Note: the PDK is modified. The flow below ran on IHP SG13G2 with a modified .lib file, in which the cells' delays, pin capacitances and power were randomly rescaled. The results are therefore not those of the original IHP SG13G2. The other PDK files (.lef, .gds, wire RC) are unchanged.

<file path="config.mk">
export PLATFORM = ihp-sg13g2
export DESIGN_NAME = rgb_gamma_encoder
export DESIGN_NICKNAME = d
export VERILOG_FILES = /design/src/rtl/cad_color_pkg.sv /design/src/rtl/gamma_pwl_channel.sv /design/src/rtl/rgb_gamma_encoder.sv
export SDC_FILE = /design/constraint.sdc
export NUM_CORES = 1
export LEC_CHECK = 0
export BUFFER_PORTS_ARGS = -buffer_cell sg13g2_buf_2
export CAP_MARGIN = 25
export CORE_ASPECT_RATIO = 1.4
export CORE_UTILIZATION = 37
export CTS_CLUSTER_SIZE = 7
export DETAILED_ROUTE_END_ITERATION = 8
export LIB_FILES = /design/modified/sg13g2_stdcell_typ_1p20V_25C.lib
export PLACE_DENSITY = 0.6
export SYNTH_ARGS = -nofsm -noshare
export SYNTH_HDL_FRONTEND = slang
export SYNTH_HIERARCHICAL = 1
export SYNTH_SLANG_ARGS = --single-unit
</file>
<file path="constraint.sdc">
create_clock -name clk -period 6.4 [get_ports clk]
set_clock_uncertainty 0.05 [all_clocks]
set_input_delay 0.64 -clock clk [delete_from_list [all_inputs] [get_ports clk]]
set_output_delay 0.64 -clock clk [all_outputs]
set_load 0.01 [all_outputs]
</file>
<file path="src/rtl/cad_color_pkg.sv">
// Shared colour constants: sRGB piecewise-linear knots, 2x2 Bayer rounding offsets,
// clamp/shift constants and the packed 24-bit output pixel type.
package cad_color_pkg;

    localparam int CLAMP_MAX   = 4095;
    localparam int SEG_SHIFT   = 9;
    localparam int RND_DEFAULT = 256;

    // Index 0 is the rightmost element: KNOTS[0] = 0, KNOTS[8] = 255.
    localparam logic [8:0][7:0] KNOTS = {8'd255, 8'd240, 8'd225, 8'd207, 8'd188,
                                         8'd165, 8'd137, 8'd99,  8'd0};

    // Indexed by {y_par, x_cnt[0]}.
    localparam logic [3:0][8:0] BAYER = {9'd192, 9'd448, 9'd320, 9'd64};

    typedef struct packed {
        logic [7:0] r;
        logic [7:0] g;
        logic [7:0] b;
    } rgb24_t;

endpackage

</file>
<file path="src/rtl/gamma_pwl_channel.sv">
// One colour channel: clamp of the signed linear input (raw_i -> x_o) and, on a separate
// path fed from the pipeline register, piecewise-linear gamma interpolation (x_i -> y_o).
module gamma_pwl_channel
    import cad_color_pkg::*;
#(
    parameter int IN_W = 14
) (
    input  logic signed [IN_W-1:0] raw_i,
    output logic [11:0]             x_o,
    input  logic [11:0]             x_i,
    input  logic [8:0]              rnd_i,
    output logic [7:0]              y_o
);

    logic [3:0]  seg;
    logic [8:0]  off;
    logic [7:0]  k_lo;
    logic [7:0]  k_hi;
    logic [7:0]  diff;
    logic [16:0] prod;
    logic [17:0] sum;
    logic [8:0]  y_full;

    always_comb begin
        if (raw_i[IN_W-1]) begin
            x_o = '0;
        end else if (raw_i > $signed(IN_W'(CLAMP_MAX))) begin
            x_o = 12'(CLAMP_MAX);
        end else begin
            x_o = raw_i[11:0];
        end
    end

    always_comb begin
        seg    = {1'b0, x_i[11:9]};
        off    = x_i[8:0];
        k_lo   = KNOTS[seg];
        k_hi   = KNOTS[seg + 4'd1];
        diff   = k_hi - k_lo;
        prod   = 17'(diff) * 17'(off);
        sum    = 18'(prod) + 18'(rnd_i);
        y_full = 9'(k_lo) + 9'(sum >> SEG_SHIFT);
        y_o    = (y_full > 9'd255) ? 8'hFF : y_full[7:0];
    end

endmodule

</file>
<file path="src/rtl/rgb_gamma_encoder.sv">
// Linear RGB -> clamped sRGB-gamma 24-bit RGB; latency 2 clk, 1 pixel/clk throughput.
// Backpressure: out_ready low holds the output; stage 1 still fills, then in_ready drops.
// Optional ORDERED_DITHER_EN: 2x2 Bayer rounding from per-pixel (x, line parity) position.
module rgb_gamma_encoder
    import cad_color_pkg::*;
#(
    parameter int IN_W     = 14,
    parameter int H_ACTIVE = 640
) (
    input  logic                   clk,
    input  logic                   rst_n,
    input  logic signed [IN_W-1:0] in_r,
    input  logic signed [IN_W-1:0] in_g,
    input  logic signed [IN_W-1:0] in_b,
    input  logic                   in_valid,
    output logic                   in_ready,
    input  logic                   sof,
    output logic [23:0]            out_rgb,
    output logic                   out_valid,
    input  logic                   out_ready,
    output logic                   busy
);

    logic        s1_vld_q, s1_vld_d;
    logic [11:0] s1_r_q, s1_r_d;
    logic [11:0] s1_g_q, s1_g_d;
    logic [11:0] s1_b_q, s1_b_d;
    logic        out_vld_q, out_vld_d;
    rgb24_t      out_rgb_q, out_rgb_d;

    logic [11:0] xr, xg, xb;
    logic [7:0]  yr, yg, yb;
    logic [8:0]  rnd;
    logic        s1_move;
    logic        accept;

    assign s1_move  = s1_vld_q && (!out_vld_q || out_ready);
    assign in_ready = !s1_vld_q || !out_vld_q || out_ready;
    assign accept   = in_valid && in_ready;

    gamma_pwl_channel #(.IN_W(IN_W)) u_ch_r (.raw_i(in_r), .x_o(xr), .x_i(s1_r_q), .rnd_i(rnd), .y_o(yr));
    gamma_pwl_channel #(.IN_W(IN_W)) u_ch_g (.raw_i(in_g), .x_o(xg), .x_i(s1_g_q), .rnd_i(rnd), .y_o(yg));
    gamma_pwl_channel #(.IN_W(IN_W)) u_ch_b (.raw_i(in_b), .x_o(xb), .x_i(s1_b_q), .rnd_i(rnd), .y_o(yb));

    always_comb begin
        s1_vld_d  = s1_vld_q;
        s1_r_d    = s1_r_q;
        s1_g_d    = s1_g_q;
        s1_b_d    = s1_b_q;
        out_vld_d = out_vld_q;
        out_rgb_d = out_rgb_q;
        // Loading takes priority over draining so accept+drain in one cycle keeps the stage full.
        if (accept) begin
            s1_vld_d = 1'b1;
            s1_r_d   = xr;
            s1_g_d   = xg;
            s1_b_d   = xb;
        end else if (s1_move) begin
            s1_vld_d = 1'b0;
        end
        if (s1_move) begin
            out_vld_d = 1'b1;
            out_rgb_d = {yr, yg, yb};
        end else if (out_ready) begin
            out_vld_d = 1'b0;
        end
    end

    always_ff @(posedge clk) begin
        if (!rst_n) begin
            s1_vld_q  <= 1'b0;
            s1_r_q    <= '0;
            s1_g_q    <= '0;
            s1_b_q    <= '0;
            out_vld_q <= 1'b0;
            out_rgb_q <= '0;
        end else begin
            s1_vld_q  <= s1_vld_d;
            s1_r_q    <= s1_r_d;
            s1_g_q    <= s1_g_d;
            s1_b_q    <= s1_b_d;
            out_vld_q <= out_vld_d;
            out_rgb_q <= out_rgb_d;
        end
    end

`ifdef ORDERED_DITHER_EN
    localparam int XW = (H_ACTIVE > 1) ? $clog2(H_ACTIVE) : 1;

    logic [XW-1:0] x_cnt_q, x_cnt_d;
    logic          y_par_q, y_par_d;
    logic [1:0]    s1_pos_q, s1_pos_d;
    logic [XW-1:0] pos_x;
    logic          pos_y;

    always_comb begin
        pos_x    = sof ? '0 : x_cnt_q;
        pos_y    = sof ? 1'b0 : y_par_q;
        x_cnt_d  = x_cnt_q;
        y_par_d  = y_par_q;
        s1_pos_d = s1_pos_q;
        if (accept) begin
            s1_pos_d = {pos_y, pos_x[0]};
            if (pos_x == XW'(H_ACTIVE - 1)) begin
                x_cnt_d = '0;
                y_par_d = !pos_y;
            end else begin
                x_cnt_d = pos_x + XW'(1);
                y_par_d = pos_y;
            end
        end
    end

    always_ff @(posedge clk) begin
        if (!rst_n) begin
            x_cnt_q  <= '0;
            y_par_q  <= 1'b0;
            s1_pos_q <= '0;
        end else begin
            x_cnt_q  <= x_cnt_d;
            y_par_q  <= y_par_d;
            s1_pos_q <= s1_pos_d;
        end
    end

    assign rnd = BAYER[s1_pos_q];
`else
    logic unused_cfg;
    assign unused_cfg = &{1'b0, sof, H_ACTIVE[0]};
    assign rnd        = 9'(RND_DEFAULT);
`endif

    assign out_valid = out_vld_q;
    assign out_rgb   = out_rgb_q;
    assign busy      = s1_vld_q || out_vld_q;

endmodule

</file>
<file path="ihp-sg13g2_excerpts/config.mk">
# Some lines of ihp-sg13g2/config.mk
# A value set with ?= is a default, which the design's own settings replace.
export DONT_USE_CELLS += \
sg13g2_lgcp_1 \
sg13g2_sighold \
sg13g2_slgcp_1 \
sg13g2_dfrbp_2
export IO_PLACER_V ?= Metal2
export IO_PLACER_H ?= Metal3
export CORE_MARGIN ?= 17.5
export PLACE_DENSITY ?= 0.65
export MIN_ROUTING_LAYER    ?= Metal2
export MAX_ROUTING_LAYER    ?= Metal5
</file>
<file path="ihp-sg13g2_excerpts/tech.lef">
# Some lines of ihp-sg13g2/lef/sg13g2_tech.lef
LAYER Metal2
  TYPE ROUTING ;
  DIRECTION VERTICAL ;
  PITCH 0.48 ;
  WIDTH 0.20 ;
END Metal2
LAYER Metal3
  TYPE ROUTING ;
  DIRECTION HORIZONTAL ;
  PITCH 0.42 ;
  WIDTH 0.20 ;
END Metal3
LAYER Metal4
  TYPE ROUTING ;
  DIRECTION VERTICAL ;
  PITCH 0.48 ;
  WIDTH 0.20 ;
END Metal4
LAYER Metal5
  TYPE ROUTING ;
  DIRECTION HORIZONTAL ;
  PITCH 0.42 ;
  WIDTH 0.20 ;
END Metal5
# Some lines of ihp-sg13g2/lef/sg13g2_stdcell.lef
SITE CoreSite
  CLASS CORE ;
  SIZE 0.48 BY 3.78 ;
END CoreSite
</file>
<file path="ihp-sg13g2_excerpts/setRC.tcl">
# Some lines of ihp-sg13g2/setRC.tcl
# Resistance in kohm and capacitance in pF, per um of wire. Final timing uses extracted values instead.
set_layer_rc -layer Metal2 -resistance 2.53519E-03 -capacitance 1.69121E-04
set_layer_rc -layer Metal3 -resistance 1.54329E-03 -capacitance 1.82832E-04
set_layer_rc -layer Metal4 -resistance 6.31424E-04 -capacitance 1.66454E-04
set_layer_rc -layer Metal5 -resistance 6.84051E-04 -capacitance 8.57431E-05
set_wire_rc -signal -resistance 2.07259E-03 -capacitance 1.73072E-04
set_wire_rc -clock -resistance 2.48603E-03 -capacitance 1.44812E-04
</file>
<file path="ihp-sg13g2_excerpts/modified/cells.lib">
/* modified .lib (not the original values) */
/* An excerpt, not the whole library; the values are the modified ones that the flow read. Cells:
   for some kinds of gate, the type with the most total area after synthesis (run 1). Some cells of
   the worst setup path after layout (run 1) are included. Delay tables are given for some arcs of
   that path, cut to the rows and columns near its slews and loads. Further tables are examples,
   with their first few index points only. Everything else is left out. */
/* /design/modified/sg13g2_stdcell_typ_1p20V_25C.lib (modified) */
library (sg13g2_stdcell_typ_1p20V_25C) {
  delay_model : table_lookup;
  capacitive_load_unit (1,pf);
  leakage_power_unit : "1pW";
  time_unit : "1ns";
  voltage_unit : "1V";
  nom_voltage : 1.2;
  power_lut_template (POWER_7x7ds1) {
    variable_1 : input_transition_time;
    variable_2 : total_output_net_capacitance;
  }
  lu_table_template (TIMING_DELAY_7x7ds1) {
    variable_1 : input_net_transition;
    variable_2 : total_output_net_capacitance;
  }
  power_lut_template (passive_POWER_7x1ds1) {
    variable_1 : input_transition_time;
  }
  cell (sg13g2_a21oi_1) {
    area : 9.072;
    cell_leakage_power : 208.348;
    pin (Y) {
      direction : "output";
      function : "!((A1*A2)+B1)";
      timing () {
        related_pin : "A2";
        timing_sense : negative_unate;
        timing_type : combinational;
        cell_fall (TIMING_DELAY_7x7ds1) {
          index_1 ("0.0966, 0.174, 0.3294, 0.6408");
          index_2 ("0.001, 0.0234");
          values ( \
            "0.104436, 0.25284", \
            "0.131696, 0.299409", \
            "0.169612, 0.37621", \
            "0.221172, 0.496545" \
          );
        }
      }
      internal_power () {
        related_pin : "B1";
        rise_power (POWER_7x7ds1) {
          index_1 ("0.0186, 0.0966");
          index_2 ("0.001, 0.0234");
          values ( \
            "0.00218273, 0.00261823", \
            "0.00212488, 0.00237601" \
          );
        }
      }
    }
    pin (A1) {
      direction : "input";
      capacitance : 0.00295364;
    }
    pin (A2) {
      direction : "input";
      capacitance : 0.0029885;
    }
    pin (B1) {
      direction : "input";
      capacitance : 0.00282072;
    }
  }
  cell (sg13g2_and2_1) {
    area : 9.072;
    cell_leakage_power : 192.654;
    pin (X) {
      direction : "output";
      function : "(A*B)";
      timing () {
        related_pin : "A";
        timing_sense : positive_unate;
        timing_type : combinational;
        cell_rise (TIMING_DELAY_7x7ds1) {
          index_1 ("0.0186, 0.0966");
          index_2 ("0.001, 0.0234");
          values ( \
            "0.0835348, 0.170203", \
            "0.124094, 0.211989" \
          );
        }
      }
    }
    pin (A) {
      direction : "input";
      capacitance : 0.00355958;
    }
    pin (B) {
      direction : "input";
      capacitance : 0.00355057;
    }
  }
  cell (sg13g2_buf_1) {
    area : 7.2576;
    cell_leakage_power : 212.912;
    pin (X) {
      direction : "output";
      function : "A";
      timing () {
        related_pin : "A";
        timing_sense : positive_unate;
        timing_type : combinational;
        cell_rise (TIMING_DELAY_7x7ds1) {
          index_1 ("0.0186, 0.0966, 0.174, 0.3294, 0.6408");
          index_2 ("0.0234, 0.039, 0.0648, 0.108");
          values ( \
            "0.119928, 0.165247, 0.240052, 0.365008", \
            "0.155197, 0.20059, 0.275278, 0.400425", \
            "0.17761, 0.222917, 0.29773, 0.42271", \
            "0.210812, 0.256033, 0.330509, 0.455342", \
            "0.258968, 0.303802, 0.378182, 0.502552" \
          );
        }
      }
    }
    pin (A) {
      direction : "input";
      capacitance : 0.00321401;
    }
  }
  cell (sg13g2_dfrbpq_1) {
    area : 48.9888;
    cell_leakage_power : 684.091;
    pin (Q) {
      direction : "output";
      function : "IQ";
      timing () {
        related_pin : "CLK";
        timing_sense : non_unate;
        timing_type : rising_edge;
        cell_rise (TIMING_DELAY_7x7ds1) {
          index_1 ("0.0186, 0.0966");
          index_2 ("0.039, 0.0648, 0.108");
          values ( \
            "0.301954, 0.383886, 0.520164", \
            "0.345573, 0.427096, 0.563464" \
          );
        }
      }
    }
    pin (CLK) {
      direction : "input";
      capacitance : 0.00279738;
      internal_power () {
        rise_power (passive_POWER_7x1ds1) {
          index_1 ("0.0186, 0.0966, 0.174");
          values ( \
            "0.0138085, 0.0133256, 0.0133586" \
          );
        }
      }
    }
    pin (D) {
      direction : "input";
      capacitance : 0.00143382;
    }
    pin (RESET_B) {
      direction : "input";
      capacitance : 0.00513753;
    }
    ff (IQ,IQN) {
      clear : "RESET_B'";
      clocked_on : "CLK";
      next_state : "D";
    }
  }
  cell (sg13g2_inv_1) {
    area : 5.4432;
    cell_leakage_power : 124.746;
    pin (Y) {
      direction : "output";
      function : "!(A)";
      timing () {
        related_pin : "A";
        timing_sense : negative_unate;
        timing_type : combinational;
        cell_rise (TIMING_DELAY_7x7ds1) {
          index_1 ("0.0186, 0.0966, 0.174");
          index_2 ("0.001, 0.0234, 0.039");
          values ( \
            "0.0250889, 0.103574, 0.156327", \
            "0.0485967, 0.155402, 0.210257", \
            "0.0603403, 0.196457, 0.257709" \
          );
        }
      }
    }
    pin (A) {
      direction : "input";
      capacitance : 0.00278143;
    }
  }
  cell (sg13g2_mux2_1) {
    area : 18.144;
    cell_leakage_power : 399.069;
    pin (X) {
      direction : "output";
      function : "(!S*A0)+(S*A1)";
      timing () {
        related_pin : "A0";
        timing_sense : positive_unate;
        timing_type : combinational;
        cell_rise (TIMING_DELAY_7x7ds1) {
          index_1 ("0.0186, 0.0966");
          index_2 ("0.001, 0.0234");
          values ( \
            "0.0629876, 0.119291", \
            "0.0913016, 0.14787" \
          );
        }
      }
    }
    pin (A0) {
      direction : "input";
      capacitance : 0.00372594;
    }
    pin (A1) {
      direction : "input";
      capacitance : 0.00386538;
    }
    pin (S) {
      direction : "input";
      capacitance : 0.00676742;
    }
  }
  cell (sg13g2_nand2_1) {
    area : 7.2576;
    cell_leakage_power : 97.4947;
    pin (Y) {
      direction : "output";
      function : "!(A*B)";
    }
    pin (A) {
      direction : "input";
      capacitance : 0.00285707;
    }
    pin (B) {
      direction : "input";
      capacitance : 0.00294834;
    }
  }
  cell (sg13g2_nand3_1) {
    area : 9.072;
    pin (Y) {
      direction : "output";
      function : "!(A*B*C)";
      timing () {
        related_pin : "B";
        timing_sense : negative_unate;
        timing_type : combinational;
        cell_fall (TIMING_DELAY_7x7ds1) {
          index_1 ("0.0186, 0.0966, 0.174");
          index_2 ("0.001, 0.0234, 0.039");
          values ( \
            "0.046917, 0.166006, 0.247847", \
            "0.0697848, 0.196297, 0.278551", \
            "0.0848645, 0.224058, 0.307747" \
          );
        }
      }
    }
    pin (A) {
      direction : "input";
      capacitance : 0.00285097;
    }
    pin (B) {
      direction : "input";
      capacitance : 0.0029794;
    }
    pin (C) {
      direction : "input";
      capacitance : 0.00294938;
    }
  }
  cell (sg13g2_nor2_1) {
    area : 7.2576;
    cell_leakage_power : 156.725;
    pin (Y) {
      direction : "output";
      function : "!(A+B)";
      internal_power () {
        related_pin : "B";
        rise_power (POWER_7x7ds1) {
          index_1 ("0.0186, 0.0966, 0.174");
          index_2 ("0.001, 0.0234");
          values ( \
            "0.00154586, 0.001835", \
            "0.00148813, 0.00165971", \
            "0.00159477, 0.0016444" \
          );
        }
      }
    }
    pin (A) {
      direction : "input";
      capacitance : 0.00328393;
    }
    pin (B) {
      direction : "input";
      capacitance : 0.00315258;
    }
  }
  cell (sg13g2_nor2_2) {
    area : 10.8864;
    pin (Y) {
      direction : "output";
      function : "!(A+B)";
      timing () {
        related_pin : "B";
        timing_sense : negative_unate;
        timing_type : combinational;
        cell_rise (TIMING_DELAY_7x7ds1) {
          index_1 ("0.0966, 0.174, 0.3294");
          index_2 ("0.0234, 0.039");
          values ( \
            "0.12125, 0.163732", \
            "0.147068, 0.193307", \
            "0.186547, 0.242685" \
          );
        }
      }
    }
    pin (A) {
      direction : "input";
      capacitance : 0.00626759;
    }
    pin (B) {
      direction : "input";
      capacitance : 0.00605267;
    }
  }
  cell (sg13g2_o21ai_1) {
    area : 9.072;
    cell_leakage_power : 216.554;
    pin (Y) {
      direction : "output";
      function : "!((A1+A2)*B1)";
      timing () {
        related_pin : "A1";
        timing_sense : negative_unate;
        timing_type : combinational;
        cell_rise (TIMING_DELAY_7x7ds1) {
          index_1 ("0.0186, 0.0966");
          index_2 ("0.001, 0.0234, 0.039");
          values ( \
            "0.0681783, 0.2281, 0.337604", \
            "0.0972553, 0.261153, 0.370945" \
          );
        }
      }
    }
    pin (A1) {
      direction : "input";
      capacitance : 0.00384357;
    }
    pin (A2) {
      direction : "input";
      capacitance : 0.00380828;
    }
    pin (B1) {
      direction : "input";
      capacitance : 0.00365898;
    }
  }
  cell (sg13g2_or2_1) {
    area : 9.072;
    cell_leakage_power : 284.94;
    pin (X) {
      direction : "output";
      function : "(A+B)";
      timing () {
        related_pin : "B";
        timing_sense : positive_unate;
        timing_type : combinational;
        cell_rise (TIMING_DELAY_7x7ds1) {
          index_1 ("0.0186, 0.0966, 0.174");
          index_2 ("0.0234, 0.039, 0.0648");
          values ( \
            "0.1025, 0.140193, 0.202403", \
            "0.132838, 0.170658, 0.233054", \
            "0.152213, 0.189893, 0.252" \
          );
        }
      }
    }
    pin (A) {
      direction : "input";
      capacitance : 0.00325875;
    }
    pin (B) {
      direction : "input";
      capacitance : 0.0030322;
    }
  }
  cell (sg13g2_tiehi) {
    area : 7.2576;
    cell_leakage_power : 153.295;
    pin (L_HI) {
      direction : "output";
      function : "1";
    }
  }
  cell (sg13g2_xnor2_1) {
    area : 14.5152;
    cell_leakage_power : 270.726;
    pin (Y) {
      direction : "output";
      function : "!(A^B)";
      timing () {
        related_pin : "A";
        timing_sense : non_unate;
        timing_type : combinational;
        cell_rise (TIMING_DELAY_7x7ds1) {
          index_1 ("0.0186, 0.0966, 0.174");
          index_2 ("0.001, 0.0234");
          values ( \
            "0.0484125, 0.165909", \
            "0.0729246, 0.194539", \
            "0.088152, 0.219267" \
          );
        }
      }
    }
    pin (A) {
      direction : "input";
      capacitance : 0.00612775;
    }
    pin (B) {
      direction : "input";
      capacitance : 0.00554626;
    }
  }
}
</file>
# results with the modified .lib
# Yosys cells after proc, flatten, opt, wreduce, memory -nomap -nowiden
# Memory sizes are Yosys's and may differ from the RTL's. A register that Yosys moved wholly into a read port is not among the register bits.
# Index checks and enable logic that the tools add are counted.
[word_totals]
n_memories = 6
romBits = 576
out_inout_bits = 27
wordCells = 76
ff_bits = 62
[memory_table]
columns = ["name", "depth", "word_bits", "rd", "rd_clocked_by_memory_dff", "write_ports", "line_no", "rtl"]
rows = [
  ["(name not given)", 16, 8, 1, 0, 0, "gamma_pwl_channel.sv:38", "k_hi = KNOTS[seg + 4'd1];"],
  ["(name not given)", 16, 8, 1, 0, 0, "gamma_pwl_channel.sv:38", ""],
  ["(name not given)", 16, 8, 1, 0, 0, "gamma_pwl_channel.sv:38", ""],
  ["(name not given)", 8, 8, 1, 1, 0, "gamma_pwl_channel.sv:37", "k_lo = KNOTS[seg];"],
  ["(name not given)", 8, 8, 1, 1, 0, "gamma_pwl_channel.sv:37", ""],
  ["(name not given)", 8, 8, 1, 1, 0, "gamma_pwl_channel.sv:37", ""],
]
[classes]
n_lt_le_gt_ge = 12
n_reduce_logical = 10
n_mux = 25
addsub = 12
multipliers = 3
[op_table]
columns = ["cell", "count"]
rows = [
  ["$mux 12", 6],
  ["$mux 8", 9],
  ["$add 17x9->18 const B", 3],
  ["$mul 8x9->17", 3],
  ["$gt 14x13->1 const B", 3],
  ["$add 8x9->9", 3],
  ["$gt 9x8->1 const B", 3],
  ["$sub 8x8->8", 3],
  ["$mux 3", 6],
  ["$lt 3x5->1 const B", 3],
  ["$lt 4x5->1 const B", 3],
  ["$add 3x1->4 const B", 3],
  ["$logic_or 1x1->1", 4],
  ["$mux 1", 4],
  ["$reduce_bool 2->1", 2],
  ["$logic_and 1x1->1", 2],
  ["$logic_not 1->1", 2],
]

# Depth between registers and ports, before layout
# Gate-level depths: netlist (run 1).
[logic_depth]
word_depth = 9
depth_mapped = 27
depth_no_buf = 22

# Modules after synthesis
# The synthesis (run 1) kept the hierarchy.
[by_module_without_submodules]
columns = ["mod", "cells_each", "n_inst", "area_per_inst_um2"]
rows = [
  ["gamma_pwl_channel (u_ch_b ...)", 666, 2, 6518.2],
  ["gamma_pwl_channel (u_ch_r)", 691, 1, 6735.8],
  ["rgb_gamma_encoder", 279, 1, 5435.9],
]

# Least setup slack after synthesis (run 1)
# No wires, ideal clock.
[synth_path]
kind = "register -> register"
startpoint = "register s1_g_q[9]"
endpoint = "register out_rgb_q (netlist bit out_rgb[14])"
t_required_ps = 6197
period_less_slack_ps = 3824
path_stages_with_launch = 26
slack_ps = 2576
arrival_time_ps = 3622
setup_time_ps = 153
n_path_buf = 3
cell_sequence = "dfrbpq_1 > buf_8 > nand3b_1 > a21o_1 > o21ai_1 > and3_1 > a21oi_1 > xnor2_1 > mux2_1 > a221oi_1 > a21oi_2 > o21ai_1 > a221oi_1 > buf_2 > a221oi_1 > nor2_2 > a21oi_2 > xor2_1 > a221oi_1 > buf_2 > xnor2_1 > nand3_1 > nand2_1 > a221oi_1 > nand3_1 > a21oi_1"
[synth_via]
elab_chain_len = 9
[synth_lines]
columns = ["element", "line_no", "rtl"]
rows = [
  ["from (decl)", "rgb_gamma_encoder.sv:26", "logic [11:0] s1_g_q, s1_g_d;"],
  ["from (signal assigned)", "rgb_gamma_encoder.sv:80", "s1_g_q <= s1_g_d;"],
  ["$add 3x1->4 *", "gamma_pwl_channel.sv:38", ""],
  ["$mem_v2 16x8 *", "--", ""],
  ["$mux 8 (implied by the code) *", "gamma_pwl_channel.sv:38", ""],
  ["$sub 8x8->8 *", "gamma_pwl_channel.sv:39", "diff = k_hi - k_lo;"],
  ["$mul 8x9->17 *", "gamma_pwl_channel.sv:40", "prod = 17'(diff) * 17'(off);"],
  ["$add 17x9->18 *", "gamma_pwl_channel.sv:41", "sum = 18'(prod) + 18'(rnd_i);"],
  ["$add 8x9->9 *", "gamma_pwl_channel.sv:42", "y_full = 9'(k_lo) + 9'(sum >> SEG_SHIFT);"],
  ["$gt 9x8->1", "gamma_pwl_channel.sv:43", "y_o = (y_full > 9'd255) ? 8'hFF : y_full[7:0];"],
  ["$mux 8 *", "gamma_pwl_channel.sv:43", ""],
  ["via yg[6]", "rgb_gamma_encoder.sv:32", "logic [7:0] yr, yg, yb;"],
  ["to (signal assigned)", "rgb_gamma_encoder.sv:83", "out_rgb_q <= out_rgb_d;"],
  ["to (decl)", "rgb_gamma_encoder.sv:29", "rgb24_t out_rgb_q, out_rgb_d;"],
]
# The timed path passes the listed nets; every way through them passes the cells marked *. The select of a mux whose other input is x is not followed.
# A chain may end at the register's enable or synchronous reset.

# Worst setup path in the final report (run 1)
[layout_path]
startpoint = "register s1_b_q[11]"
endpoint = "register out_rgb_q (netlist bit out_rgb[5])"
[layout_via]
elab_chain_len = 9
[layout_lines]
columns = ["element", "line_no", "rtl"]
rows = [
  ["from (decl)", "rgb_gamma_encoder.sv:27", "logic [11:0] s1_b_q, s1_b_d;"],
  ["from (signal assigned)", "rgb_gamma_encoder.sv:74", "s1_b_q <= '0;"],
  ["from (signal assigned)", "rgb_gamma_encoder.sv:81", "s1_b_q <= s1_b_d;"],
  ["$add 3x1->4 *", "gamma_pwl_channel.sv:38", ""],
  ["$mem_v2 16x8 *", "--", ""],
  ["$mux 8 (implied by the code) *", "gamma_pwl_channel.sv:38", ""],
  ["$sub 8x8->8 *", "gamma_pwl_channel.sv:39", ""],
  ["$mul 8x9->17 *", "gamma_pwl_channel.sv:40", ""],
  ["$add 17x9->18 *", "gamma_pwl_channel.sv:41", ""],
  ["$add 8x9->9 *", "gamma_pwl_channel.sv:42", ""],
  ["$gt 9x8->1", "gamma_pwl_channel.sv:43", ""],
  ["$mux 8 *", "gamma_pwl_channel.sv:43", ""],
  ["via yb[5]", "rgb_gamma_encoder.sv:32", ""],
]
# Marked as above.

# Cells and area after synthesis (run 1), for the excerpt's cell types
[synth_cell_usage]
columns = ["cell_type", "count", "total_area_um2"]
rows = [
  ["dfrbpq_1", 62, 3037.3],
  ["nor2_1", 269, 1952.3],
  ["a21oi_1", 212, 1923.3],
  ["xnor2_1", 132, 1916.0],
  ["o21ai_1", 197, 1787.2],
  ["nand2_1", 203, 1473.3],
  ["mux2_1", 65, 1179.4],
  ["and2_1", 121, 1097.7],
  ["nand3_1", 106, 961.6],
  ["buf_1", 96, 696.7],
  ["inv_1", 68, 370.1],
  ["or2_1", 39, 353.8],
  ["nor2_2", 10, 108.9],
  ["tiehi", 1, 7.3],
  ["types not in the excerpt (28)", 721, 8343.2],
  ["total", 2302, 25208.1],
]

# Cell delays on the worst setup path of the routed design (run 1)
# Extracted parasitics: loads include the wires, and delays are computed at the effective capacitance, not at the whole load.
[layout_launch]
kind = "register -> register"
launch_clk_at_ns = 0.2695
[layout_arcs]
columns = ["cell_type", "pins", "edges", "wire_delay_in_ns", "input_slew_ns", "fanout", "output_load_pF", "arc_delay_ns"]
rows = [
  ["dfrbpq_1", "CLK->Q", "rise->rise", 0.0000, 0.0249, 8, 0.0521, 0.3462],
  ["buf_1", "A->X", "rise->rise", 0.0017, 0.2458, 8, 0.0356, 0.2280],
  ["or2_1", "B->X", "rise->rise", 0.0004, 0.1576, 5, 0.0277, 0.1583],
  ["buf_1", "A->X", "rise->rise", 0.0003, 0.1037, 6, 0.0429, 0.2138],
  ["a21oi_1", "A2->Y", "rise->fall", 0.0004, 0.1871, 1, 0.0035, 0.1542],
  ["a221oi_1", "C1->Y", "fall->rise", 0.0000, 0.0866, 1, 0.0220, 0.3535],
  ["xnor2_1", "B->Y", "rise->fall", 0.0006, 0.4799, 2, 0.0118, 0.1798],
  ["xnor2_1", "A->Y", "fall->fall", 0.0001, 0.1192, 2, 0.0119, 0.1430],
  ["a21oi_1", "A1->Y", "fall->rise", 0.0001, 0.0883, 3, 0.0161, 0.2343],
  ["xnor2_1", "A->Y", "rise->fall", 0.0002, 0.2290, 2, 0.0125, 0.1508],
  ["xnor2_1", "B->Y", "fall->fall", 0.0001, 0.0976, 1, 0.0070, 0.1150],
  ["a21oi_1", "B1->Y", "fall->rise", 0.0001, 0.0640, 2, 0.0105, 0.1707],
  ["a221oi_1", "C1->Y", "rise->fall", 0.0001, 0.1638, 1, 0.0058, 0.1177],
  ["a221oi_1", "B1->Y", "fall->rise", 0.0001, 0.1855, 6, 0.0386, 0.7054],
  ["a221oi_1", "B1->Y", "rise->fall", 0.0014, 0.7608, 1, 0.0074, 0.3410],
  ["nor2_2", "B->Y", "fall->rise", 0.0001, 0.2907, 4, 0.0307, 0.2013],
  ["a21oi_2", "A1->Y", "rise->fall", 0.0009, 0.1683, 1, 0.0076, 0.1415],
  ["xor2_1", "B->X", "fall->fall", 0.0001, 0.0944, 1, 0.0042, 0.1071],
  ["a221oi_1", "B1->Y", "fall->rise", 0.0000, 0.0554, 5, 0.0307, 0.5400],
  ["nor2_1", "A->Y", "rise->fall", 0.0004, 0.6245, 4, 0.0211, 0.2439],
  ["a22oi_1", "A2->Y", "fall->rise", 0.0003, 0.1878, 1, 0.0053, 0.2025],
  ["nand4_1", "B->Y", "rise->fall", 0.0001, 0.1442, 1, 0.0073, 0.1424],
  ["xnor2_1", "A->Y", "fall->rise", 0.0001, 0.1086, 1, 0.0042, 0.0927],
  ["nand3_1", "B->Y", "rise->fall", 0.0000, 0.0648, 1, 0.0056, 0.0855],
  ["a21oi_1", "A1->Y", "fall->rise", 0.0001, 0.0757, 1, 0.0052, 0.1313],
]
[layout_capture]
arrival_time_ns = 5.7772
t_required_ns = 6.4446
slack_ns = 0.6674

# results with the modified .lib
==> results of run 1 <==
[power by group]
| group | internal (mW) | switching [mW] | total [mW] |
|---|---|---|---|
| combinational | 0.304 | 0.530 | 0.834 |
| clock | 0.423 | 0.185 | 0.613 |
| sequential | 0.700 | 0.0191 | 0.719 |
| total | 1.43 | 0.734 | 2.17 |
[logic make-up (layout without fill, tap and decap cells)]
family | Yosys count | count (layout) | synth area share
AO/OA/AOI/OAI | 622 | 622 | 0.254
XOR/XNOR | 192 | 192 | 0.111
buffers and inverters | 252 | 380 | 0.0873
flip-flops | 62 | 62 | 0.120
multiplexers | 65 | 65 | 0.0468
other | 2 | 149 | 0.000576
AND/OR/NAND/NOR | 1107 | 1107 | 0.380
[worst max-delay path, stage by stage (launching register included)]
cell and delay (ns):
sg13g2_dfrbpq_1 0.35, sg13g2_buf_1 0.23, sg13g2_or2_1 0.16, sg13g2_buf_1 0.21, sg13g2_a21oi_1 0.15, sg13g2_a221oi_1 0.35, sg13g2_xnor2_1 0.18, sg13g2_xnor2_1 0.14
sg13g2_a21oi_1 0.23, sg13g2_xnor2_1 0.15, sg13g2_xnor2_1 0.11, sg13g2_a21oi_1 0.17, sg13g2_a221oi_1 0.12, sg13g2_a221oi_1 0.71, sg13g2_a221oi_1 0.34, sg13g2_nor2_2 0.20
sg13g2_a21oi_2 0.14, sg13g2_xor2_1 0.11, sg13g2_a221oi_1 0.54, sg13g2_nor2_1 0.24, sg13g2_a22oi_1 0.20, sg13g2_nand4_1 0.14, sg13g2_xnor2_1 0.09, sg13g2_nand3_1 0.09
sg13g2_a21oi_1 0.13
[registers in the layout, indices dropped and copies added, names as in the netlist]
signal,count
s1_g_q,12
s1_b_q,12
s1_vld_q,1
out_rgb,24
out_valid,1
s1_r_q,12
[final timing paths]
path | from | to | slack (ns) | cells past startpoint
worst min register to register | out_rgb[17] | out_rgb[17] | 0.33 | 2
worst min-delay path | out_rgb[17] | out_rgb[17] | 0.33 | 2
worst max register to register | s1_b_q[11] | out_rgb[5] | 0.67 | 24
worst max-delay path | s1_b_q[11] | out_rgb[5] | 0.67 | 24
[cell type report]
type | count | area (sq um)
tie | 149 | 1080
timing repair buffer | 285 | 2200
fill | 4560 | 40000
clock inverter | 2 | 10.9
inverter | 76 | 432
sequential | 62 | 3040
multi-input combinational | 1986 | 20000
clock buffer | 17 | 771
[stage by stage]
| step | area, sq um | power [mW] | util |
|---|---|---|---|
| after CTS | 27500 | 2.16 | 0.408 |
| after detailed placement | 26700 | 1.55 | 0.396 |
| after floorplan | 26300 | 1.38 | - |
| after global placement | 26700 | 1.53 | 0.396 |
| after global routing | 27500 | 2.28 | 0.408 |
| final | 27500 | 2.17 | 0.408 |
[cell usage in the layout (no fill, tap or decap), drive strengths merged, types with 78 or more instances in the layout]
| cell | n |
|---|---|
| buf | 302 |
| a22oi | 80 |
| inv | 78 |
| nor2 | 279 |
| a21oi | 221 |
| xnor2 | 132 |
| nor2b | 99 |
| nand2 | 205 |
| and2 | 122 |
| nand2b | 84 |
| o21ai | 197 |
| nand3 | 106 |
[routing by layer]
metal / share of wire / vias to the layer above / wire (um) / track usage
Metal4: 0.085 / 14 / 5380 / 0.00727
Metal2: 0.55 / 7713 / 34800 / 0.262
Metal5: 0.0010 / - / 65 / 0
Metal3: 0.36 / 785 / 23200 / 0.120
Metal1: - / 8406 / - / -
==> run summary, run 1 <==
Violated checks - fanout limit
Post-synth cell types - 42
Most instantiated library cell after synthesis - sg13g2_nor2_1
Number of nets in the layout - 2624
Final setup margin - 0.667 ns
Cell types occupying the most area after synthesis - sg13g2_dfrbpq_1 (12%), sg13g2_nor2_1 (7.7%), sg13g2_a21oi_1 (7.6%)
Maximum net fanout on the critical path - 8
Setup_tns - 0 ns
Most used standard cells in the synthesized netlist - sg13g2_nor2_1 (269), sg13g2_a21oi_1 (212), sg13g2_nand2_1 (203)
Number of antenna violations at the first check in global routing - 0
Count of inserted tapcells - 0
Critical path class - reg -> reg
Total number of H-tree levels - 4
Number of I/O port buffers - 72
Setup violation total in the final timing report - 0
Clock Sink Count - 62
Clock Root Buffer - sg13g2_buf_16
Vias in the first global route - 15462
Initial core utilization - 0.374
Detailed-route wire length per cell - 24.6 um
Peak VDD IR - 1.44 mV
Unrepaired setup endpoints after global routing - no
Area grow syn2layout - 9.04%
Global-route usage over all layers - 0.0935
Number of buffers inserted during clock tree synthesis - 17
Area enclosed by the die boundary - 87900 sq um
Tightest hold margin - 0.326 ns
Antenna Diode Count - 0
CTS resizes - 0
Cell type with the largest total area after synthesis - sg13g2_dfrbpq_1
Pwr Density - 78.8 nW/um^2
Actual slew at the worst max-slew pin - 0.761 ns
Cell leakage power - 6430 nW
Top Ports - 74
Sequential fraction of the synthesis area - 0.120
Detailed-route vias per instance - 6.56
Number of max-slew violations in the final report - 0
Post-synthesis average cell area - 11.0 sq um
Pins over their fanout limit - 1
Post-detailed-placement half-perimeter wirelength - 52.5 mm
Post-Syn Area - 25200 sq um
Syn Inst Count - 2302
Clock transition at path regs - 0.03 ns
Highest achievable clock rate - 0.174 GHz
Fin cells - 2577
Number of register bits inferred by synthesis - 62
Vertical die dimension - 344 um
Warnings from Yosys - 6
Number of hold violations in the final report - 0
Primary FF master, synth - sg13g2_dfrbpq_1
Required time of the critical path - 6.44 ns
Kind of start point of the critical path - flop
Arrival time of the worst setup path - 5.78 ns
Number of maximum-capacitance violations - 0
Number of detailed-routing iterations run before antenna repair - 5
Final worst path period need - 5.73 ns
Global-route wire length before repair - 99.3 mm
Placeable core area - 67500 sq um
Pre-CTS worst setup slack - 0.736 ns
Final worst-path cycle share - 0.896
Total instance count after detailed placement - 2558
Wire length reported by the detailed router - 63.4 mm
Die Wd - 256 um
Area share of the leading cell type in the synthesized netlist - 0.120
Max-slew headroom - 0.697
DR iter-0 viols - 1395
Clock insertion delay at the later pin of the skew report - 0.27 ns
Final global-route overflow total - 0
Number of hold buffers added after cts - 0
TritonCTS clock tree - done
Largest net degree at the start of global routing - 17
Number of remaining DRC errors - 0
Worst-case clock buffer depth - 2
Post-detailed-route count of antenna-violating nets - 0
Number of rows in the core area - 81
Fraction of layout instances using a drive strength above 1 - 0.0516
Total via count in the routed design - 16918
Post-CTS repair timing setup buffer count - 0
Kind of path behind the tightest hold check - reg -> reg
Type of element capturing the critical path - flop
Outcome - finished with violations
Routability cong. - 0.527
(Power assumes the default switching activity.)
==> run 2, diff against run 1 <==
Settings changed: CORE_MARGIN from default to 35.
Clock period 6.4 ns to 6.2 ns, I/O delays scaled along.
# results with the modified .lib
==> run 2 against run 1 <==
  * Largest cell class unchanged
  * Largest power group unchanged
  * Sequential share of layout area about the same
  * Critical path type unchanged
  * Register-to-register slack improved by 0.17 ns
  * The run still ends with fanout limit unresolved
  * Setup slack improved by 0.17 ns
  * Critical endpoint is now out_rgb[6]
  * Die area increased by 25%
  * Via count decreased by 1.1%
  * Sequential cell count unchanged
  * Sequential power increased by 3.2%
==> run summary, run 2 (same netlist as run 1, synthesis figures left out) <==
Outcome - finished with violations
Violated checks - fanout limit
Number of antenna violations at the first check in global routing - 0 (unchanged)
Initial core utilization - 0.378 (+0.00467)
Worst-case clock buffer depth - 2 (unchanged)
Routability cong. - 0.537 (+1.9%)
Fraction of layout instances using a drive strength above 1 - 0.0517 (+0.0000602)
Area grow syn2layout - 8.95% (about the same)
Vertical die dimension - 379 um (+10%)
Actual slew at the worst max-slew pin - 0.588 ns (-0.173 ns)
Most frequent cells in the layout - sg13g2_nor2_1 (269), sg13g2_a21oi_1 (212), sg13g2_buf_1 (210)
Placed instance area - 26700 sq um (about the same)
Cell leakage power - 6310 nW (-1.8%)
Clock Sink Count - 62 (unchanged)
Clock insertion delay at the later pin of the skew report - 0.27 ns (about the same)
Total number of H-tree levels - 4 (unchanged)
Kind of path behind the tightest hold check - reg -> reg
Global-route wire length before repair - 101 mm (+1.4%)
Peak VDD IR - 1.75 mV (+22%)
Clock transition at path regs - 0.03 ns (about the same)
Final setup margin - 0.841 ns (+0.174 ns)
Arrival time of the worst setup path - 5.42 ns (-0.36 ns)
DR iter-0 viols - 1097 (-21%)
Wire length reported by the detailed router - 64.6 mm (+1.8%)
Pins over their fanout limit - 1 (unchanged)
Clock Root Buffer - sg13g2_buf_16
Top Ports - 74 (unchanged)
Post-detailed-placement half-perimeter wirelength - 53.8 mm (+2.5%)
Max reg flops - 24 (unchanged)
Startpoint of the worst-slack reg-to-reg timing path - s1_b_q[10]
Worst Setup SP - s1_b_q[10]
Most frequent standard cell in the layout excluding fill and tap cells - sg13g2_nor2_1
Number of hold violations in the final report - 0 (unchanged)
Pwr Density - 81.4 nW/um^2 (+3.3%)
Number of maximum-capacitance violations - 0 (unchanged)
Global-route usage over all layers - 0.0748 (-0.0187)
Filler cells - 4466 (-2.1%)
Total instance count after detailed placement - 2555 (-0.12%)
Number of nets in the layout - 2621 (-0.11%)
Required time of the critical path - 6.26 ns (-0.18 ns)
Unrepaired setup endpoints after global routing - no
Setup violation total in the final timing report - 0 (unchanged)
Pre-CTS worst setup slack - 0.882 ns (+0.146 ns)
Post-CTS repair timing setup buffer count - 0 (unchanged)
Count of inserted tapcells - 0 (unchanged)
Final worst path period need - 5.36 ns (-0.374 ns)
Maximum net fanout on the critical path - 8 (unchanged)
Final global-route overflow total - 0 (unchanged)
CTS resizes - 0 (unchanged)
Max-slew headroom - 0.766 (+0.0690)
Detailed-route vias per instance - 6.50 (-1.0%)
Antenna Diode Count - 0 (unchanged)
Number of buffers inserted during clock tree synthesis - 17 (unchanged)
Number of remaining DRC errors - 0 (unchanged)
Number of detailed-routing iterations run before antenna repair - 5 (unchanged)
Highest achievable clock rate - 0.187 GHz (+7.0%)
Die Wd - 291 um (+14%)
Number of max-slew violations in the final report - 0 (unchanged)
Placeable core area - 66600 sq um (-1.2%)
Detailed-route wire length per cell - 25.1 um (+1.9%)
Number of hold buffers added after cts - 0 (unchanged)
Number of I/O port buffers - 72 (unchanged)
Kind of start point of the critical path - flop
Total power - 2.24 mW (+3.2%)
Post-layout util - 0.412 (+0.00477)
Critical path class - reg -> reg
Number of rows in the core area - 80 (-1.2%)
Final instance area - 27500 sq um (about the same)
Area enclosed by the die boundary - 110000 sq um (+25%)
Setup_tns - 0 ns (unchanged)
Total via count in the routed design - 16726 (-1.1%)
Post-detailed-route count of antenna-violating nets - 0 (unchanged)
Fin cells - 2574 (-0.12%)
TritonCTS clock tree - done
Tightest hold margin - 0.324 ns (-0.00179 ns)
Vias in the first global route - 15555 (+0.60%)
Hold_sp - out_rgb[6]
Final worst-path cycle share - 0.864 (-0.0314)
Largest net degree at the start of global routing - 17 (unchanged)
Type of element capturing the critical path - flop
## run 2: changes by cell type in the layout (fill, tap and decap cells not counted)
cell          change
sg13g2_buf_1      -3
## run 2: power breakdown
group          switching (mW)  total (mW)  internal (mW)
Clock                   0.191       0.633          0.436
Combinational           0.547       0.861          0.313
Sequential             0.0199       0.742          0.722
Total                   0.758        2.24           1.47
## run 2: cell type report
| cell class | instances | area (sq um) | share of cell area |
|---|---|---|---|
| Clock buffer | 17 | 771 | 0.0281 |
| Clock inverter | 2 | 10.9 | 0.000396 |
| Inverter | 76 | 432 | 0.0157 |
| Multi-Input combinational cell | 1986 | 20000 | 0.727 |
| Sequential cell | 62 | 3040 | 0.111 |
| Tie cell | 149 | 1080 | 0.0394 |
| Timing Repair Buffer | 282 | 2180 | 0.0793 |
## run 2: path summary, 6_finish.rpt
kind / slack, ns / endpoint / depth (start not counted)
worst min-delay path: 0.32 / out_rgb[6] / 2
worst max-delay path: 0.84 / out_rgb[6] / 25
worst min register to register: 0.32 / out_rgb[6] / 2
worst max register to register: 0.84 / out_rgb[6] / 25
## run 2: metal layers
layer   part of all wire  track usage  vias up  wire [um]
Metal1                 -            -     8381          -
Metal4             0.073      0.00590        5       4720
Metal3              0.42        0.111      687      27000
Metal2              0.51        0.191     7653      32900
Metal5           0.00017            0        -         11
## run 2: worst max-delay path, stage by stage (launching register included)
cell,delay (ns)
sg13g2_dfrbpq_1,0.27
sg13g2_buf_1,0.16
sg13g2_buf_1,0.20
sg13g2_buf_1,0.20
sg13g2_nor2b_2,0.20
sg13g2_a22oi_1,0.15
sg13g2_a21o_1,0.24
sg13g2_a21o_1,0.25
sg13g2_nor3_1,0.11
sg13g2_a21oi_1,0.14
sg13g2_xnor2_1,0.16
sg13g2_xnor2_1,0.10
sg13g2_a21oi_1,0.17
sg13g2_a221oi_1,0.12
sg13g2_a221oi_1,0.46
sg13g2_a221oi_1,0.27
sg13g2_nor2_2,0.17
sg13g2_a21oi_2,0.14
sg13g2_xor2_1,0.11
sg13g2_a221oi_1,0.52
sg13g2_xnor2_1,0.21
sg13g2_nand3_1,0.09
sg13g2_nand2_1,0.06
sg13g2_a221oi_1,0.39
sg13g2_nand3_1,0.13
sg13g2_a21oi_1,0.11
==> run 3, diff against run 2 <==
Settings changed: CORE_MARGIN 35 to 17.
# results with the modified .lib
==> run 3 against run 2 <==
  * The run still ends with fanout limit unresolved
  * Clock power down 0.8%
  * Critical path depth unchanged
  * Sequential share of layout area about the same
  * Worst hold slack better by 0.0033 ns
  * Wire length down 4.4%
  * Largest cell class unchanged
  * Non-clock buffer count up 1
  * Maximum frequency down 1.3%
  * Sequential power about the same
  * Utilization down 0.50 points
  * Critical endpoint is now out_rgb[12]
  * Sequential cell count unchanged
  * Final cell count about the same
  * Register-to-register slack worse by 0.07 ns
==> run summary, run 3 (same netlist as run 1, synthesis figures left out) <==
Outcome - finished with violations
Violated checks - fanout limit
Type of element capturing the critical path - flop
Detailed-route wire length per cell - 24.0 um (-4.5%)
FF-to-FF path depth - 25 (unchanged)
Total instance count after detailed placement - 2556 (+0.039%)
Arrival time of the worst setup path - 5.48 ns (+0.06 ns)
Clock transition at path regs - 0.03 ns (about the same)
Placeable core area - 67500 sq um (+1.2%)
Final worst path period need - 5.43 ns (+0.0701 ns)
Total power - 2.22 mW (-0.54%)
Clock insertion delay at the later pin of the skew report - 0.27 ns (about the same)
CTS resizes - 0 (unchanged)
Metal3 wirelength from detailed routing - 22.3 mm (-17%)
Number of rows in the core area - 81 (+1.3%)
Setup violation total in the final timing report - 0 (unchanged)
Final worst-path cycle share - 0.876 (+0.0113)
Number of nets in the layout - 2622 (+0.038%)
Number of remaining DRC errors - 0 (unchanged)
Wire length reported by the detailed router - 61.7 mm (-4.4%)
Max-slew headroom - 0.727 (-0.0388)
Top Ports - 74 (unchanged)
Pwr Density - 81.0 nW/um^2 (-0.57%)
Pre-CTS worst setup slack - 0.870 ns (-0.0123 ns)
Detailed-route vias per instance - 6.48 (-0.34%)
Pins over their fanout limit - 1 (unchanged)
Post-detailed-placement half-perimeter wirelength - 51.0 mm (-5.1%)
Total number of H-tree levels - 4 (unchanged)
Vertical die dimension - 343 um (-9.5%)
Number of hold violations in the final report - 0 (unchanged)
Number of max-slew violations in the final report - 0 (unchanged)
Maximum net fanout on the critical path - 8 (unchanged)
Peak VDD IR - 2.81 mV (+60%)
Kind of start point of the critical path - flop
Count of inserted tapcells - 0 (unchanged)
Total via count in the routed design - 16676 (-0.30%)
Fin cells - 2575 (+0.039%)
Global-route wire length before repair - 97.5 mm (-3.2%)
Vias in the first global route - 15289 (-1.7%)
Worst-case clock buffer depth - 2 (unchanged)
Number of I/O port buffers - 72 (unchanged)
Area enclosed by the die boundary - 87300 sq um (-21%)
Cell leakage power - 6440 nW (+2.0%)
Area grow syn2layout - 8.98% (about the same)
Final global-route overflow total - 0 (unchanged)
DRT Metal2 WL - 34.7 mm (+5.6%)
Clock Root Buffer - sg13g2_buf_16
Fraction of layout instances using a drive strength above 1 - 0.0517 (about the same)
Tightest hold margin - 0.328 ns (+0.00326 ns)
Final setup margin - 0.771 ns (-0.0701 ns)
Antenna Diode Count - 0 (unchanged)
Number of detailed-routing iterations run before antenna repair - 5 (unchanged)
Setup_tns - 0 ns (unchanged)
DR iter-0 viols - 1362 (+24%)
Number of hold buffers added after cts - 0 (unchanged)
Most frequent standard cell in the layout excluding fill and tap cells - sg13g2_nor2_1
Global-route usage over all layers - 0.0920 (+0.0171)
Post-CTS repair timing setup buffer count - 0 (unchanged)
Die Wd - 255 um (-12%)
Number of buffers inserted during clock tree synthesis - 17 (unchanged)
Most frequent cells in the layout - sg13g2_nor2_1 (269), sg13g2_a21oi_1 (212), sg13g2_buf_1 (211)
Routed Metal4 length - 4.58 mm (-3.0%)
Unrepaired setup endpoints after global routing - no
Kind of path behind the tightest hold check - reg -> reg
Actual slew at the worst max-slew pin - 0.685 ns (+0.0974 ns)
Initial core utilization - 0.374 (-0.00467)
Number of maximum-capacitance violations - 0 (unchanged)
Number of antenna violations at the first check in global routing - 0 (unchanged)
TritonCTS clock tree - done
Routability cong. - 0.520 (-3.2%)
Critical path class - reg -> reg
Top layer used by detailed routing - Metal5
Highest achievable clock rate - 0.184 GHz (-1.3%)
Post-detailed-route count of antenna-violating nets - 0 (unchanged)
Max reg flops - 24 (unchanged)
Required time of the critical path - 6.25 ns (about the same)
Clock Sink Count - 62 (unchanged)
Largest net degree at the start of global routing - 17 (unchanged)
Worst hold path depth - 2 (unchanged)
## run 3: changes by cell type in the layout (fill, tap and decap cells not counted), sizes merged
| cell | before | now |
|---|---|---|
| buf | 299 | 300 |
## run 3: final cells by class
type	instances	area, sq um
Multi-Input combinational cell	1986	20000
Inverter	76	432
Clock buffer	17	771
Clock inverter	2	10.9
Fill cell	4558	40000
Timing Repair Buffer	283	2180
Sequential cell	62	3040
Tie cell	149	1080
## run 3: final timing paths
check        slack (ns)          end        from
min reg2reg        0.33   out_rgb[4]  out_rgb[4]
min                0.33   out_rgb[4]  out_rgb[4]
max reg2reg        0.77  out_rgb[12]   s1_g_q[4]
max                0.77  out_rgb[12]   s1_g_q[4]
## run 3: metrics by stage
step | instance area [sq um] | util
after floorplan | 26300 | -
after global placement | 26700 | 0.396
after detailed placement | 26700 | 0.396
after CTS | 27500 | 0.407
after global routing | 27500 | 0.407
final | 27500 | 0.407
## run 3: critical path: stages, from the launching register on
cell and delay [ns]:
sg13g2_dfrbpq_1 0.22, sg13g2_buf_1 0.18, sg13g2_buf_1 0.22, sg13g2_buf_1 0.20, sg13g2_nor2_1 0.06, sg13g2_a22oi_1 0.16
sg13g2_and3_1 0.22, sg13g2_a21o_1 0.28, sg13g2_nand3_1 0.13, sg13g2_a21oi_1 0.25, sg13g2_xnor2_1 0.16, sg13g2_xnor2_1 0.11
sg13g2_a21oi_1 0.16, sg13g2_a221oi_1 0.11, sg13g2_a221oi_1 0.50, sg13g2_a221oi_1 0.28, sg13g2_nor2_2 0.18, sg13g2_a21oi_2 0.13
sg13g2_xor2_1 0.11, sg13g2_a221oi_1 0.59, sg13g2_nor2_1 0.27, sg13g2_a22oi_1 0.24, sg13g2_nand3_1 0.12, sg13g2_xnor2_1 0.08
sg13g2_nand3_1 0.14, sg13g2_a21oi_1 0.13
## run 3: where the power goes
group / switching, mW / internal (mW) / total [mW]
registers: 0.0191 / 0.723 / 0.742
logic: 0.541 / 0.313 / 0.854
clock network: 0.186 / 0.436 / 0.628
## run 3: metal layers
| layer | GRT usage | vias to the layer above |
|---|---|---|
| Metal5 | 0 | - |
| Metal4 | 0.00583 | 10 |
| Metal1 | - | 8389 |
| Metal2 | 0.259 | 7529 |
| Metal3 | 0.119 | 748 |
